--- src/rtl/snake_dir_input.sv ---
// Direction-key front end for the snake mover: 2-flop sync, per-key debounce, press arbitration, request store, reverse-safe commit.
// Optional SNAKE_DIR_QUEUE2_EN turns the single last-wins request into a 2-entry FIFO.
module snake_dir_input #(
    parameter int         DEBOUNCE_CYCLES = 500000,
    parameter logic [1:0] RESET_DIR       = 2'd0
) (
    input  logic       clk,
    input  logic       resetn,
    input  logic [3:0] key_n,
    input  logic       set_dir,
    output logic [1:0] dir,
    output logic       req_pending,
    output logic [1:0] req_dir,
    output logic [3:0] key_press
);
    localparam int            CW      = $clog2(DEBOUNCE_CYCLES) + 1;
    localparam logic [CW-1:0] CNT_MAX = CW'(DEBOUNCE_CYCLES - 1);

    logic [3:0]    sync1_q, sync2_q;
    logic [3:0]    stable_q, stable_d;
    logic [3:0]    key_press_q, key_press_d;
    logic [CW-1:0] cnt_q [4];
    logic [CW-1:0] cnt_d [4];
    logic [1:0]    dir_q, dir_d;

    logic       press_vld;
    logic [1:0] press_dir;
    logic [1:0] rev_dir;

    // Debounce: a level change is accepted only after DEBOUNCE_CYCLES consecutive differing samples.
    always_comb begin
        stable_d    = stable_q;
        key_press_d = '0;
        for (int i = 0; i < 4; i++) begin
            cnt_d[i] = cnt_q[i];
            if (sync2_q[i] == stable_q[i]) begin
                cnt_d[i] = '0;
            end else if (cnt_q[i] == CNT_MAX) begin
                stable_d[i]    = sync2_q[i];
                cnt_d[i]       = '0;
                key_press_d[i] = ~sync2_q[i];
            end else begin
                cnt_d[i] = cnt_q[i] + 1'b1;
            end
        end
    end

    always_comb begin
        press_vld = |key_press_q;
        if (key_press_q[0])      press_dir = 2'd0;
        else if (key_press_q[1]) press_dir = 2'd1;
        else if (key_press_q[2]) press_dir = 2'd2;
        else                     press_dir = 2'd3;
        rev_dir = dir_q ^ 2'b11;
    end

`ifdef SNAKE_DIR_QUEUE2_EN
    logic [1:0] q0_q, q0_d, q1_q, q1_d;
    logic [1:0] qcnt_q, qcnt_d;
    logic       pop, push;
    logic [1:0] tail_dir;

    always_comb begin
        dir_d    = dir_q;
        q0_d     = q0_q;
        q1_d     = q1_q;
        qcnt_d   = qcnt_q;
        tail_dir = (qcnt_q == 2'd2) ? q1_q : q0_q;
        pop      = set_dir && (qcnt_q != 2'd0);
        push     = press_vld && !((qcnt_q != 2'd0) && (press_dir == tail_dir));
        if (pop) begin
            if (q0_q != rev_dir) dir_d = q0_q;
            q0_d   = q1_q;
            qcnt_d = qcnt_q - 1'b1;
        end
        // A push into a full queue replaces the tail rather than growing it.
        if (push) begin
            if (qcnt_d == 2'd0) q0_d = press_dir;
            else                q1_d = press_dir;
            if (qcnt_d != 2'd2) qcnt_d = qcnt_d + 1'b1;
        end
    end

    always_ff @(posedge clk or negedge resetn) begin
        if (!resetn) begin
            q0_q   <= RESET_DIR;
            q1_q   <= RESET_DIR;
            qcnt_q <= '0;
        end else begin
            q0_q   <= q0_d;
            q1_q   <= q1_d;
            qcnt_q <= qcnt_d;
        end
    end

    assign req_dir     = q0_q;
    assign req_pending = (qcnt_q != 2'd0);
`else
    logic       pend_q, pend_d;
    logic [1:0] rdir_q, rdir_d;

    // Commit uses the pre-edge request; a press in the same cycle becomes the next request.
    always_comb begin
        dir_d  = dir_q;
        pend_d = pend_q;
        rdir_d = rdir_q;
        if (set_dir && pend_q) begin
            if (rdir_q != rev_dir) dir_d = rdir_q;
            pend_d = 1'b0;
        end
        if (press_vld) begin
            pend_d = 1'b1;
            rdir_d = press_dir;
        end
    end

    always_ff @(posedge clk or negedge resetn) begin
        if (!resetn) begin
            pend_q <= 1'b0;
            rdir_q <= RESET_DIR;
        end else begin
            pend_q <= pend_d;
            rdir_q <= rdir_d;
        end
    end

    assign req_dir     = rdir_q;
    assign req_pending = pend_q;
`endif

    always_ff @(posedge clk or negedge resetn) begin
        if (!resetn) begin
            sync1_q     <= 4'b1111;
            sync2_q     <= 4'b1111;
            stable_q    <= 4'b1111;
            key_press_q <= '0;
            dir_q       <= RESET_DIR;
            for (int i = 0; i < 4; i++) cnt_q[i] <= '0;
        end else begin
            sync1_q     <= key_n;
            sync2_q     <= sync1_q;
            stable_q    <= stable_d;
            key_press_q <= key_press_d;
            dir_q       <= dir_d;
            for (int i = 0; i < 4; i++) cnt_q[i] <= cnt_d[i];
        end
    end

    assign dir       = dir_q;
    assign key_press = key_press_q;
endmodule
--- config.mk ---
export PLATFORM = ihp-sg13g2
export DESIGN_NAME = snake_dir_input
export DESIGN_NICKNAME = d
export VERILOG_FILES = /design/src/rtl/snake_dir_input.sv
export SDC_FILE = /design/constraint.sdc
export NUM_CORES = 1
export LEC_CHECK = 0
export BUFFER_PORTS_ARGS = -buffer_cell sg13g2_buf_1
export CAP_MARGIN = 20
export CORE_MARGIN = 25
export CORE_UTILIZATION = 45
export CTS_BUF_LIST = sg13g2_buf_8
export CTS_CLUSTER_SIZE = 5
export DETAILED_ROUTE_END_ITERATION = 10
export MAX_ROUTING_LAYER = Metal4
export PLACE_DENSITY = 0.76
export SYNTH_ARGS = -nofsm -noshare
export SYNTH_HDL_FRONTEND = slang
export SYNTH_SLANG_ARGS = --single-unit
export TNS_END_PERCENT = 5
--- constraint.sdc ---
create_clock -name clk -period 1.2 [get_ports clk]
set_input_delay 0.24 -clock clk [delete_from_list [all_inputs] [get_ports clk]]
set_output_delay 0.24 -clock clk [all_outputs]
set_load 0.01 [all_outputs]
==> insert_results.sql, run 1 <==
INSERT INTO impl_metrics (metric_group, metric, value, unit) VALUES
('setup_path', 'timing.critical_path.fanout_max', '8', ''),
('setup_path', 'path_class', 'register to register', ''),
('setup_path', 'worst_ep_required_time', '1290', 'ps'),
('floorplanning', 'dieHeight', '192', 'um'),
('run_status', 'violations', 'max-fanout violations', ''),
('placement', 'dpl.hpwl', '9890', 'um'),
('placement', 'globalplace.congestion', '0.588', ''),
('floorplanning', 'floorplan.rows', '37', ''),
('cells_and_area', 'final_layout_size_suffix_gt1_share', '8.06', '%'),
('timing', 'maxSlewViolCount', '0', ''),
('cells_and_area', 'antenna_cells_inserted', '0', ''),
('global_routing', 'grtUsageTotal', '6.97', '%'),
('synthesis', 'synthesis.nets', '508', ''),
('timing', 'shortest_clock_period_the_worst_path_allows_after_layout', '1140', 'ps'),
('synthesis', 'netlist_area', '0.00903', 'mm^2'),
('timing', 'post-route-period-util', '95.4', '%'),
('global_routing', 'grt_start_max_net_pins', '17', ''),
('global_routing', 'grt_antenna_before_repair', '0', ''),
('cells_and_area', 'regArea', '0.00496', 'mm^2'),
('clocking', 'cts.htree.levels', '4', ''),
('routing', 'detailedRoute.firstPassIterationCount', '4', ''),
('setup_path', 'timing.reg2reg.setup_slack', '60', 'ps'),
('floorplanning', 'tapcell.inserted', '0', ''),
('synthesis', 'post_synth_inst_count', '501', ''),
('placement', 'dpl_ws', '-6.20', 'ps'),
('synthesis', 'yosys_warnings', '1', ''),
('floorplanning', 'width_of_the_chip', '192', 'um'),
('clocking', 'cts.reportedPaths.clkPinSlew', '30', 'ps'),
('timing', 'final.setup.worst_slack', '55.6', 'ps'),
('setup_path', 'worstPathArrival', '1240', 'ps'),
('timing', 'worst_clock_skew', '6.91', 'ps'),
('setup_path', 'crit-reg2reg-launch', 'cnt_q[63]$_DFF_PN0_', ''),
('routing', 'antenna_left', '0', ''),
('power_and_ir_drop', 'power_switching', '957', 'uW'),
('floorplanning', 'start_util', '45.8', '%'),
('synthesis', 'post-synth-top-area-fraction', '54.8', '%'),
('power_and_ir_drop', 'cellLeakagePower', '665', 'nW'),
('worst_hold_path', 'hold_depth', '2', ''),
('synthesis', 'dominantRegCellSynth', 'sg13g2_dfrbpq_1', ''),
('power_and_ir_drop', 'sequential_power_share', '69.1', '%'),
('synthesis', 'ys_ff_latch', '101', ''),
('setup_path', 'timing.critical_path.to_type', 'register', ''),
('timing', 'worstMarginPinSlew', '266', 'ps'),
('power_and_ir_drop', 'p_int', '5.71', 'mW'),
('worst_hold_path', 'hold-path-endpoint', 'sync1_q[1]$_DFF_PN1_', ''),
('timing', 'unrepaired_setup_endpoints_after_global_routing', 'yes', ''),
('floorplanning', 'fp.dieArea', '0.0367', 'mm^2'),
('cells_and_area', 'nets', '569', ''),
('clocking', 'cts_hold_fix_bufs', '0', ''),
('setup_path', 'crit_family', 'simple AND/OR/NAND/NOR gates', ''),
('setup_path', 'critPathLaunch', 'cnt_q[63]$_DFF_PN0_', ''),
('run_status', 'outcome', 'complete, but fails checks', ''),
('worst_hold_path', 'path_class_of_the_lowest_slack_min_delay_path', 'input pin to register', ''),
('setup_path', 'reg2reg_to', 'cnt_q[76]$_DFF_PN0_', ''),
('synthesis', 'syn_avg_cell_area', '18.0', 'um^2'),
('cells_and_area', 'core_occupancy_in_the_finished_layout', '49.6', '%'),
('timing', 'finish_stage_setup_viols', '0', ''),
('global_routing', 'gr-total-overflow', '0', ''),
('routing', 'wirelength', '13400', 'um'),
('routing', 'wire_per_inst', '23.4', 'um'),
('job', 'cap_viol_max_count', '0', ''),
('clocking', 'cts_inserted_buffers', '17', ''),
('routing', 'post-route-drc-count', '0', ''),
('setup_path', 'critical_path.slowest_cell', 'sg13g2_or4_2', ''),
('cells_and_area', 'footprint_of_the_multi_input_gates', '0.00360', 'mm^2'),
('power_and_ir_drop', 'power.share.switching', '14.3', '%'),
('cells_and_area', 'fillers', '1108', ''),
('placement', 'port-buffer-count', '15', ''),
('routing', 'metal4_wl_post_dr', '395', 'um'),
('power_and_ir_drop', 'power_per_cell_area', '680', 'mW/mm^2'),
('timing', 'fanout_violations', '1', '');
[how the worst max path moves through the flow]
stage | cells past startpoint | endpoint
after floorplan | 6 | cnt_q[78]$_DFF_PN0_
after global placement | 4 | cnt_q[76]$_DFF_PN0_
after detailed placement | 5 | key_press[1]$_DFF_PN0_
after CTS | 5 | cnt_q[79]$_DFF_PN0_
after global routing | 5 | cnt_q[19]$_DFF_PN0_
final | 4 | cnt_q[76]$_DFF_PN0_
[power groups by stage]
stage	Clock, mW	Sequential, mW	Combinational [mW]
global placement	0	4.65	0.158
CTS	1.94	4.60	0.166
detailed placement	0	4.65	0.164
global route	2.06	4.61	0.184
finish	1.90	4.61	0.165
floorplan	0	4.66	0.0721
[metal layers]
metal | track usage (%) | part of all wire (%) | vias up
Metal1 | - | - | 1955
Metal2 | 13.4 | 57 | 1674
Metal3 | 7.29 | 40 | 62
Metal4 | 0.122 | 3.0 | 0
Metal5 | - | 0 | -
[cell type report]
class                      count  share of cell area (%)
sequential                   101                    50.6
multi-input combinational    336                    36.8
timing repair buffer          78                    6.37
clock buffer                  17                    4.09
inverter                      28                    1.56
clock inverter                11                   0.611
[through the flow]
step	cells	power, mW	TNS (ps)	area [um^2]
6_report	571	6.67	0	9800
3_3_place_gp	543	4.81	0	9300
3_5_place_dp	543	4.81	-6.20	9300
2_1_floorplan	501	4.73	0	9030
5_1_grt	571	6.85	-19.8	9800
4_1_cts	571	6.71	0	9770
[sequential cells by signal, summed over array words and instances, names as in the netlist]
signal / flops
sync2_q: 4
dir: 2
req_dir: 2
key_press: 4
cnt_q: 80
req_pending: 1
sync1_q: 4
stable_q: 4
[cells by family (layout without fill, tap and decap cells)]
logic type      count (synthesis)  after routing  share of synthesized area (%)
compound gates                 63             63                           7.01
xor+xnor                       51             51                           8.19
buf+inv                        64            134                           5.58
mux                             6              6                           1.21
flops                         101            101                           54.8
simple gates                  216            216                           23.2
[timing repair]
action / 4_1_cts / 5_1_grt
resized for setup: 1 / 13
endpoints found under the setup margin: 2 / 27
pin swaps: 1 / 7
setup buffers: 0 / 0
[cell usage in the layout, fill, tap and decap left out, drive strengths merged]
master and n:
mux2 6, dfrbpq 101, nand4 23, inv 39
nand2b 8, buf 95, or2 5, or3 29
and4 6, nor2 55, and2 4, a21o 2
a221oi 10, xor2 21, and3 3, nand3 29
o21ai 31, nor3 12, nor2b 3, xnor2 30
or4 10, nor4 12, a21oi 20, nand2 17
(Power assumes the default switching activity.)
==> inputs of run 2 (changes only) <==
PLACE_DENSITY = 0.74   (was 0.76)
clock period = 1.4 ns   (was 1.2 ns; I/O delays follow)
==> insert_results.sql, run 2 (synthesized netlist as in run 1, its figures left out) <==
INSERT INTO impl_metrics (metric_group, metric, value, unit) VALUES
('run_status', 'outcome', 'complete, but fails checks', ''),
('run_status', 'violations', 'max-fanout violations', ''),
('cells_and_area', 'final_layout_size_suffix_gt1_share', '4.59', '%'),
('floorplanning', 'tapcell.inserted', '0', ''),
('clocking', 'cts_tree', 'done', ''),
('clocking', 'cts_hold_fix_bufs', '0', ''),
('setup_path', 'timing.critical_path.from_type', 'register', ''),
('routing', 'wirelength', '12700', 'um'),
('power_and_ir_drop', 'power_switching', '792', 'uW'),
('routing', 'routedLengthmetal2', '7250', 'um'),
('placement', 'port-buffer-count', '15', ''),
('placement', 'globalplace.congestion', '0.595', ''),
('floorplanning', 'coreArea', '0.0197', 'mm^2'),
('timing', 'max_freq', '762', 'MHz'),
('power_and_ir_drop', 'sequential_power_share', '69.8', '%'),
('timing', 'finish_stage_setup_viols', '0', ''),
('global_routing', 'use_metal4', '0', '%'),
('global_routing', 'groute.layer.metal2.usage', '12.4', '%'),
('timing', 'worstMarginPinSlew', '288', 'ps'),
('global_routing', 'global_route.peak_usage_layer', 'Metal2', ''),
('routing', 'route.detailed.vias_per_inst', '6.60', ''),
('placement', 'dpl.hpwl', '9450', 'um'),
('global_routing', 'grt_pass1_vias', '3628', ''),
('floorplanning', 'start_util', '45.8', '%'),
('timing', 'setup_total_negative_slack', '0', 'ps'),
('clocking', 'clk_latency', '230', 'ps'),
('global_routing', 'grt_antenna_before_repair', '0', ''),
('global_routing', 'grtUsageTotal', '6.65', '%'),
('timing', 'fanout_violations', '1', ''),
('power_and_ir_drop', 'clock_power_share', '28.2', '%'),
('worst_hold_path', 'path_class_of_the_lowest_slack_min_delay_path', 'input pin to register', ''),
('cells_and_area', 'largest_reg_by_ff_count', 'cnt_q', ''),
('setup_path', 'worstPathArrival', '1400', 'ps'),
('routing', 'drt-initial-drc-count', '173', ''),
('clocking', 'cts.sink_count', '101', ''),
('placement', 'post_dp_cell_area', '0.00910', 'mm^2'),
('cells_and_area', 'syn_to_final_growth', '5.82', '%'),
('floorplanning', 'width_of_the_chip', '192', 'um'),
('global_routing', 'grt_start_max_net_pins', '17', ''),
('cells_and_area', 'layout.cells.most_common', 'sg13g2_dfrbpq_1', ''),
('timing', 'shortest_clock_period_the_worst_path_allows_after_layout', '1310', 'ps'),
('timing', 'post-route-period-util', '93.8', '%'),
('power_and_ir_drop', 'power_after_layout', '5.68', 'mW'),
('cells_and_area', 'number_of_flip_flops_under_the_largest_register_name', '80', ''),
('setup_path', 'timing.critical_path.fanout_max', '6', ''),
('routing', 'detailedRoute.firstPassIterationCount', '4', ''),
('routing', 'metal4_wl_post_dr', '215', 'um'),
('floorplanning', 'floorplan.rows', '37', ''),
('setup_path', 'timing.critical_path.to_type', 'register', ''),
('global_routing', 'grt_use_metal3', '7.32', '%'),
('global_routing', 'wire_length_of_the_first_global_routing_pass', '21400', 'um'),
('power_and_ir_drop', 'power.share.switching', '14.0', '%'),
('cells_and_area', 'fillers', '1078', ''),
('routing', 'post-route-drc-count', '0', ''),
('power_and_ir_drop', 'cellLeakagePower', '686', 'nW'),
('clocking', 'cts_resized', '0', ''),
('timing', 'maxSlewViolCount', '0', ''),
('routing', 'antenna_left', '0', ''),
('clocking', 'clockRootBuffer', 'sg13g2_buf_8', ''),
('floorplanning', 'dieHeight', '192', 'um'),
('floorplanning', 'fp.dieArea', '0.0367', 'mm^2'),
('clocking', 'cts.htree.levels', '4', ''),
('clocking', 'cts_setup_buffers', '0', ''),
('power_and_ir_drop', 'p_int', '4.88', 'mW'),
('power_and_ir_drop', 'combinational_power_share', '2.0', '%'),
('cells_and_area', 'nets', '543', ''),
('job', 'cap_viol_max_count', '0', ''),
('routing', 'metal3RoutedLength', '5250', 'um'),
('global_routing', 'gr-total-overflow', '0', ''),
('timing', 'unrepaired_setup_endpoints_after_global_routing', 'no', ''),
('routing', 'wire_per_inst', '23.3', 'um'),
('timing', 'number_of_failing_hold_endpoints_at_the_final_stage', '0', ''),
('clocking', 'cts.reportedPaths.clkPinSlew', '30', 'ps'),
('routing', 'via_count', '3597', ''),
('power_and_ir_drop', 'power_per_cell_area', '594', 'mW/mm^2'),
('cells_and_area', 'antenna_cells_inserted', '0', ''),
('setup_path', 'worst_ep_required_time', '1490', 'ps'),
('clocking', 'cts_inserted_buffers', '17', ''),
('cells_and_area', 'final_cell_mix', 'sg13g2_dfrbpq_1 (101), sg13g2_nor2_1 (55), sg13g2_buf_1 (46)', ''),
('setup_path', 'path_class', 'register to register', ''),
('power_and_ir_drop', 'vdd.ir_drop.worst', '8.27', 'mV'),
('timing', 'relSlewSlack', '88.5', '%'),
('clocking', 'clockBufferDepth', '2', ''),
('floorplanning', 'design.portCount', '16', ''),
('timing', 'worst_clock_skew', '8.70', 'ps'),
('cells_and_area', 'final_design_area_no_fill', '0.00956', 'mm^2');
run 2: cell count changes in the layout (fill, tap and decap cells not counted), sizes merged:
cell | previous run | this run
buf | 95 | 69
run 2: worst paths after layout:
kind	from	to	slack, ps	cells after the start
hold reg to reg	sync1_q[2]$_DFF_PN1_	sync2_q[2]$_DFF_PN1_	200	0
hold / removal	key_n[0]	sync1_q[0]$_DFF_PN1_	160	2
setup reg to reg	cnt_q[60]$_DFF_PN0_	cnt_q[75]$_DFF_PN0_	90	5
setup / recovery	cnt_q[60]$_DFF_PN0_	cnt_q[75]$_DFF_PN0_	90	5
min in group asynchronous	resetn	cnt_q[41]$_DFF_PN0_	330	2
max in group asynchronous	resetn	req_dir[0]$_DFFE_PN0P_	610	3
run 2: stage by stage:
step	utilization (%)	hold WS (ps)	setup WS, ps	cells
6_report	48.4	161	87.4	545
5_1_grt	48.4	140	3.63	545
4_1_cts	48.4	149	103	545
3_5_place_dp	46.1	188	106	517
3_3_place_gp	46.1	185	192	517
2_1_floorplan	-	184	247	501
run 2: area by class of cell:
cell class,instances,area (um^2),share of cell area (%)
inverters,28,152,1.59
multi-input cells,336,3580,37.5
clock buffers,17,401,4.19
clock inverters,11,59.9,0.626
repair buffers,52,417,4.37
flip-flops and latches,101,4950,51.8
run 2: power groups by stage:
stage | sequential, mW | clock, mW | combinational, mW
2_1_floorplan | 3.99 | 0 | 0.0618
3_3_place_gp | 4.00 | 0 | 0.111
3_5_place_dp | 4.00 | 0 | 0.114
4_1_cts | 3.96 | 1.64 | 0.115
5_1_grt | 3.96 | 1.75 | 0.126
6_report | 3.96 | 1.60 | 0.113
run 2: metal layers:
metal,part of all wire (%),vias to the layer above
Metal1,-,1903
Metal2,57,1634
Metal3,41,60
Metal4,1.7,0
Metal5,0,-
run 2: worst max-delay path, cell delays in order, from the launching register on:
cell and delay, ps:
sg13g2_dfrbpq_1 240, sg13g2_nand4_1 200, sg13g2_or4_2 340, sg13g2_buf_1 130, sg13g2_or3_1 140, sg13g2_a221oi_1 130
==> inputs of run 3 (changes only) <==
==> constraint.sdc (replaced) <==
create_clock -name clk -period 1.4 [get_ports clk]
set_input_delay 0 -clock clk [delete_from_list [all_inputs] [get_ports clk]]
set_output_delay 0 -clock clk [all_outputs]
set_load 0.01 [all_outputs]
==> insert_results.sql, run 3 (synthesized netlist as in run 1, its figures left out) <==
INSERT INTO impl_metrics (metric_group, metric, value, unit) VALUES
('run_status', 'outcome', 'complete, but fails checks', ''),
('run_status', 'violations', 'max-fanout violations', ''),
('placement', 'port-buffer-count', '15', ''),
('timing', 'post-route-period-util', '94.4', '%'),
('floorplanning', 'width_of_the_chip', '192', 'um'),
('setup_path', 'crit_path_cell_trace', 'nand4_1, or4_1, buf_1, or3_1, a221oi_1', ''),
('timing', 'finish_stage_setup_viols', '0', ''),
('cells_and_area', 'number_of_flip_flops_under_the_largest_register_name', '80', ''),
('clocking', 'cts.sink_count', '101', ''),
('timing', 'max_freq', '756', 'MHz'),
('cells_and_area', 'layout.cells.most_common', 'sg13g2_dfrbpq_1', ''),
('floorplanning', 'floorplan.rows', '37', ''),
('clocking', 'clk_latency', '240', 'ps'),
('clocking', 'cts.htree.levels', '4', ''),
('routing', 'wirelength', '12500', 'um'),
('setup_path', 'timing.critical_path.from_type', 'register', ''),
('routing', 'post-route-drc-count', '0', ''),
('timing', 'worstMarginPinSlew', '312', 'ps'),
('cells_and_area', 'nets', '551', ''),
('clocking', 'cts_resized', '0', ''),
('clocking', 'cts_inserted_buffers', '17', ''),
('setup_path', 'worst_ep_required_time', '1490', 'ps'),
('routing', 'via_count', '3684', ''),
('timing', 'timing.hold.ws', '75.0', 'ps'),
('routing', 'antenna_left', '0', ''),
('worst_hold_path', 'path_class_of_the_lowest_slack_min_delay_path', 'input pin to async pin', ''),
('timing', 'unrepaired_setup_endpoints_after_global_routing', 'no', ''),
('power_and_ir_drop', 'power_after_layout', '5.68', 'mW'),
('floorplanning', 'tapcell.inserted', '0', ''),
('timing', 'final.setup.worst_slack', '77.7', 'ps'),
('power_and_ir_drop', 'vdd.ir_drop.worst', '7.08', 'mV'),
('floorplanning', 'fp.dieArea', '0.0367', 'mm^2'),
('floorplanning', 'design.portCount', '16', ''),
('placement', 'dpl.hpwl', '9330', 'um'),
('routing', 'route.detailed.vias_per_inst', '6.66', ''),
('power_and_ir_drop', 'power_per_cell_area', '590', 'mW/mm^2'),
('cells_and_area', 'antenna_cells_inserted', '0', ''),
('cells_and_area', 'syn_to_final_growth', '6.59', '%'),
('clocking', 'clockBufferDepth', '2', ''),
('timing', 'number_of_failing_hold_endpoints_at_the_final_stage', '0', ''),
('cells_and_area', 'core_occupancy_in_the_finished_layout', '48.8', '%'),
('global_routing', 'gr-total-overflow', '0', ''),
('power_and_ir_drop', 'cellLeakagePower', '672', 'nW'),
('clocking', 'clockRootBuffer', 'sg13g2_buf_8', ''),
('timing', 'relSlewSlack', '87.5', '%'),
('global_routing', 'wire_length_of_the_first_global_routing_pass', '21200', 'um'),
('cells_and_area', 'final_layout_size_suffix_gt1_share', '3.98', '%'),
('setup_path', 'worstPathArrival', '1420', 'ps'),
('global_routing', 'grtUsageTotal', '6.69', '%'),
('global_routing', 'grt_pass1_vias', '3624', ''),
('setup_path', 'path_class', 'register to register', ''),
('setup_path', 'timing.critical_path.to_type', 'register', ''),
('setup_path', 'delay_contributed_by_the_slowest_stage_of_the_critical_path', '290', 'ps'),
('timing', 'setup_total_negative_slack', '0', 'ps'),
('timing', 'shortest_clock_period_the_worst_path_allows_after_layout', '1320', 'ps'),
('floorplanning', 'dieHeight', '192', 'um'),
('floorplanning', 'coreArea', '0.0197', 'mm^2'),
('timing', 'worst_clock_skew', '8.05', 'ps'),
('timing', 'maxSlewViolCount', '0', ''),
('setup_path', 'critical_path.slowest_cell', 'sg13g2_or4_1', ''),
('clocking', 'cts_tree', 'done', ''),
('setup_path', 'timing.critical_path.fanout_max', '8', ''),
('placement', 'globalplace.congestion', '0.595', ''),
('cells_and_area', 'final_cell_mix', 'sg13g2_dfrbpq_1 (101), sg13g2_nor2_1 (55), sg13g2_buf_1 (52)', ''),
('routing', 'drt-initial-drc-count', '121', ''),
('setup_path', 'r2r.worst_path.cells', '5', ''),
('placement', 'dpl_ws', '103', 'ps'),
('global_routing', 'grt_start_max_net_pins', '17', ''),
('floorplanning', 'start_util', '45.8', '%'),
('job', 'cap_viol_max_count', '0', ''),
('global_routing', 'grt_antenna_before_repair', '0', ''),
('routing', 'detailedRoute.firstPassIterationCount', '4', ''),
('timing', 'fanout_violations', '1', ''),
('cells_and_area', 'largest_reg_by_ff_count', 'cnt_q', ''),
('clocking', 'cts.reportedPaths.clkPinSlew', '30', 'ps'),
('routing', 'wire_per_inst', '22.6', 'um');
[run 3: repair_timing]
item / in CTS / in global routing
hold buffers: 5 / 0
hold endpoints to repair: 5 / 0
setup buffers: 0 / 1
setup endpoints to repair: 0 / 1
[run 3: worst paths after layout]
kind | start | endpoint | slack [ps]
setup / recovery | cnt_q[20]$_DFF_PN0_ | cnt_q[37]$_DFF_PN0_ | 80
hold / removal | resetn | key_press[3]$_DFF_PN0_ | 70
setup reg to reg | cnt_q[20]$_DFF_PN0_ | cnt_q[37]$_DFF_PN0_ | 80
hold reg to reg | sync1_q[1]$_DFF_PN1_ | sync2_q[1]$_DFF_PN1_ | 190
max in group asynchronous | resetn | cnt_q[57]$_DFF_PN0_ | 790
min in group clk | sync1_q[1]$_DFF_PN1_ | sync2_q[1]$_DFF_PN1_ | 190
[run 3: area by class of cell]
cell class | instances | area, um^2
multi-input combinational | 336 | 3580
sequential | 101 | 4950
clock inverter | 11 | 59.9
timing repair buffer | 60 | 486
inverter | 28 | 152
fill | 1114 | 10100
clock buffer | 17 | 401
[run 3: critical path: cells and delay by family, from the launching register on]
kind | cells | cell delay, ps
buf+inv | 1 | 150
simple gates | 3 | 660
flops | 1 | 240
compound gates | 1 | 140
[run 3: power breakdown]
part / total [mW] / switching [mW] / internal (mW)
clock: 1.60 / 0.693 / 0.908
combinational: 0.117 / 0.0756 / 0.0413
sequential: 3.96 / 0.0246 / 3.94
[run 3: stage by stage]
step | instance area [um^2] | std cells
floorplan | 9030 | 501
global placement | 9080 | 519
detailed placement | 9080 | 519
CTS | 9620 | 552
global route | 9630 | 553
finish | 9630 | 553
[run 3: per-layer routing]
layer   global-route usage [%]  routed length [um]  share of wire, %
Metal4                       0                 298               2.4
Metal5                       -                   0                 0
Metal2                    12.6                7160                57
Metal3                    7.25                5050                40
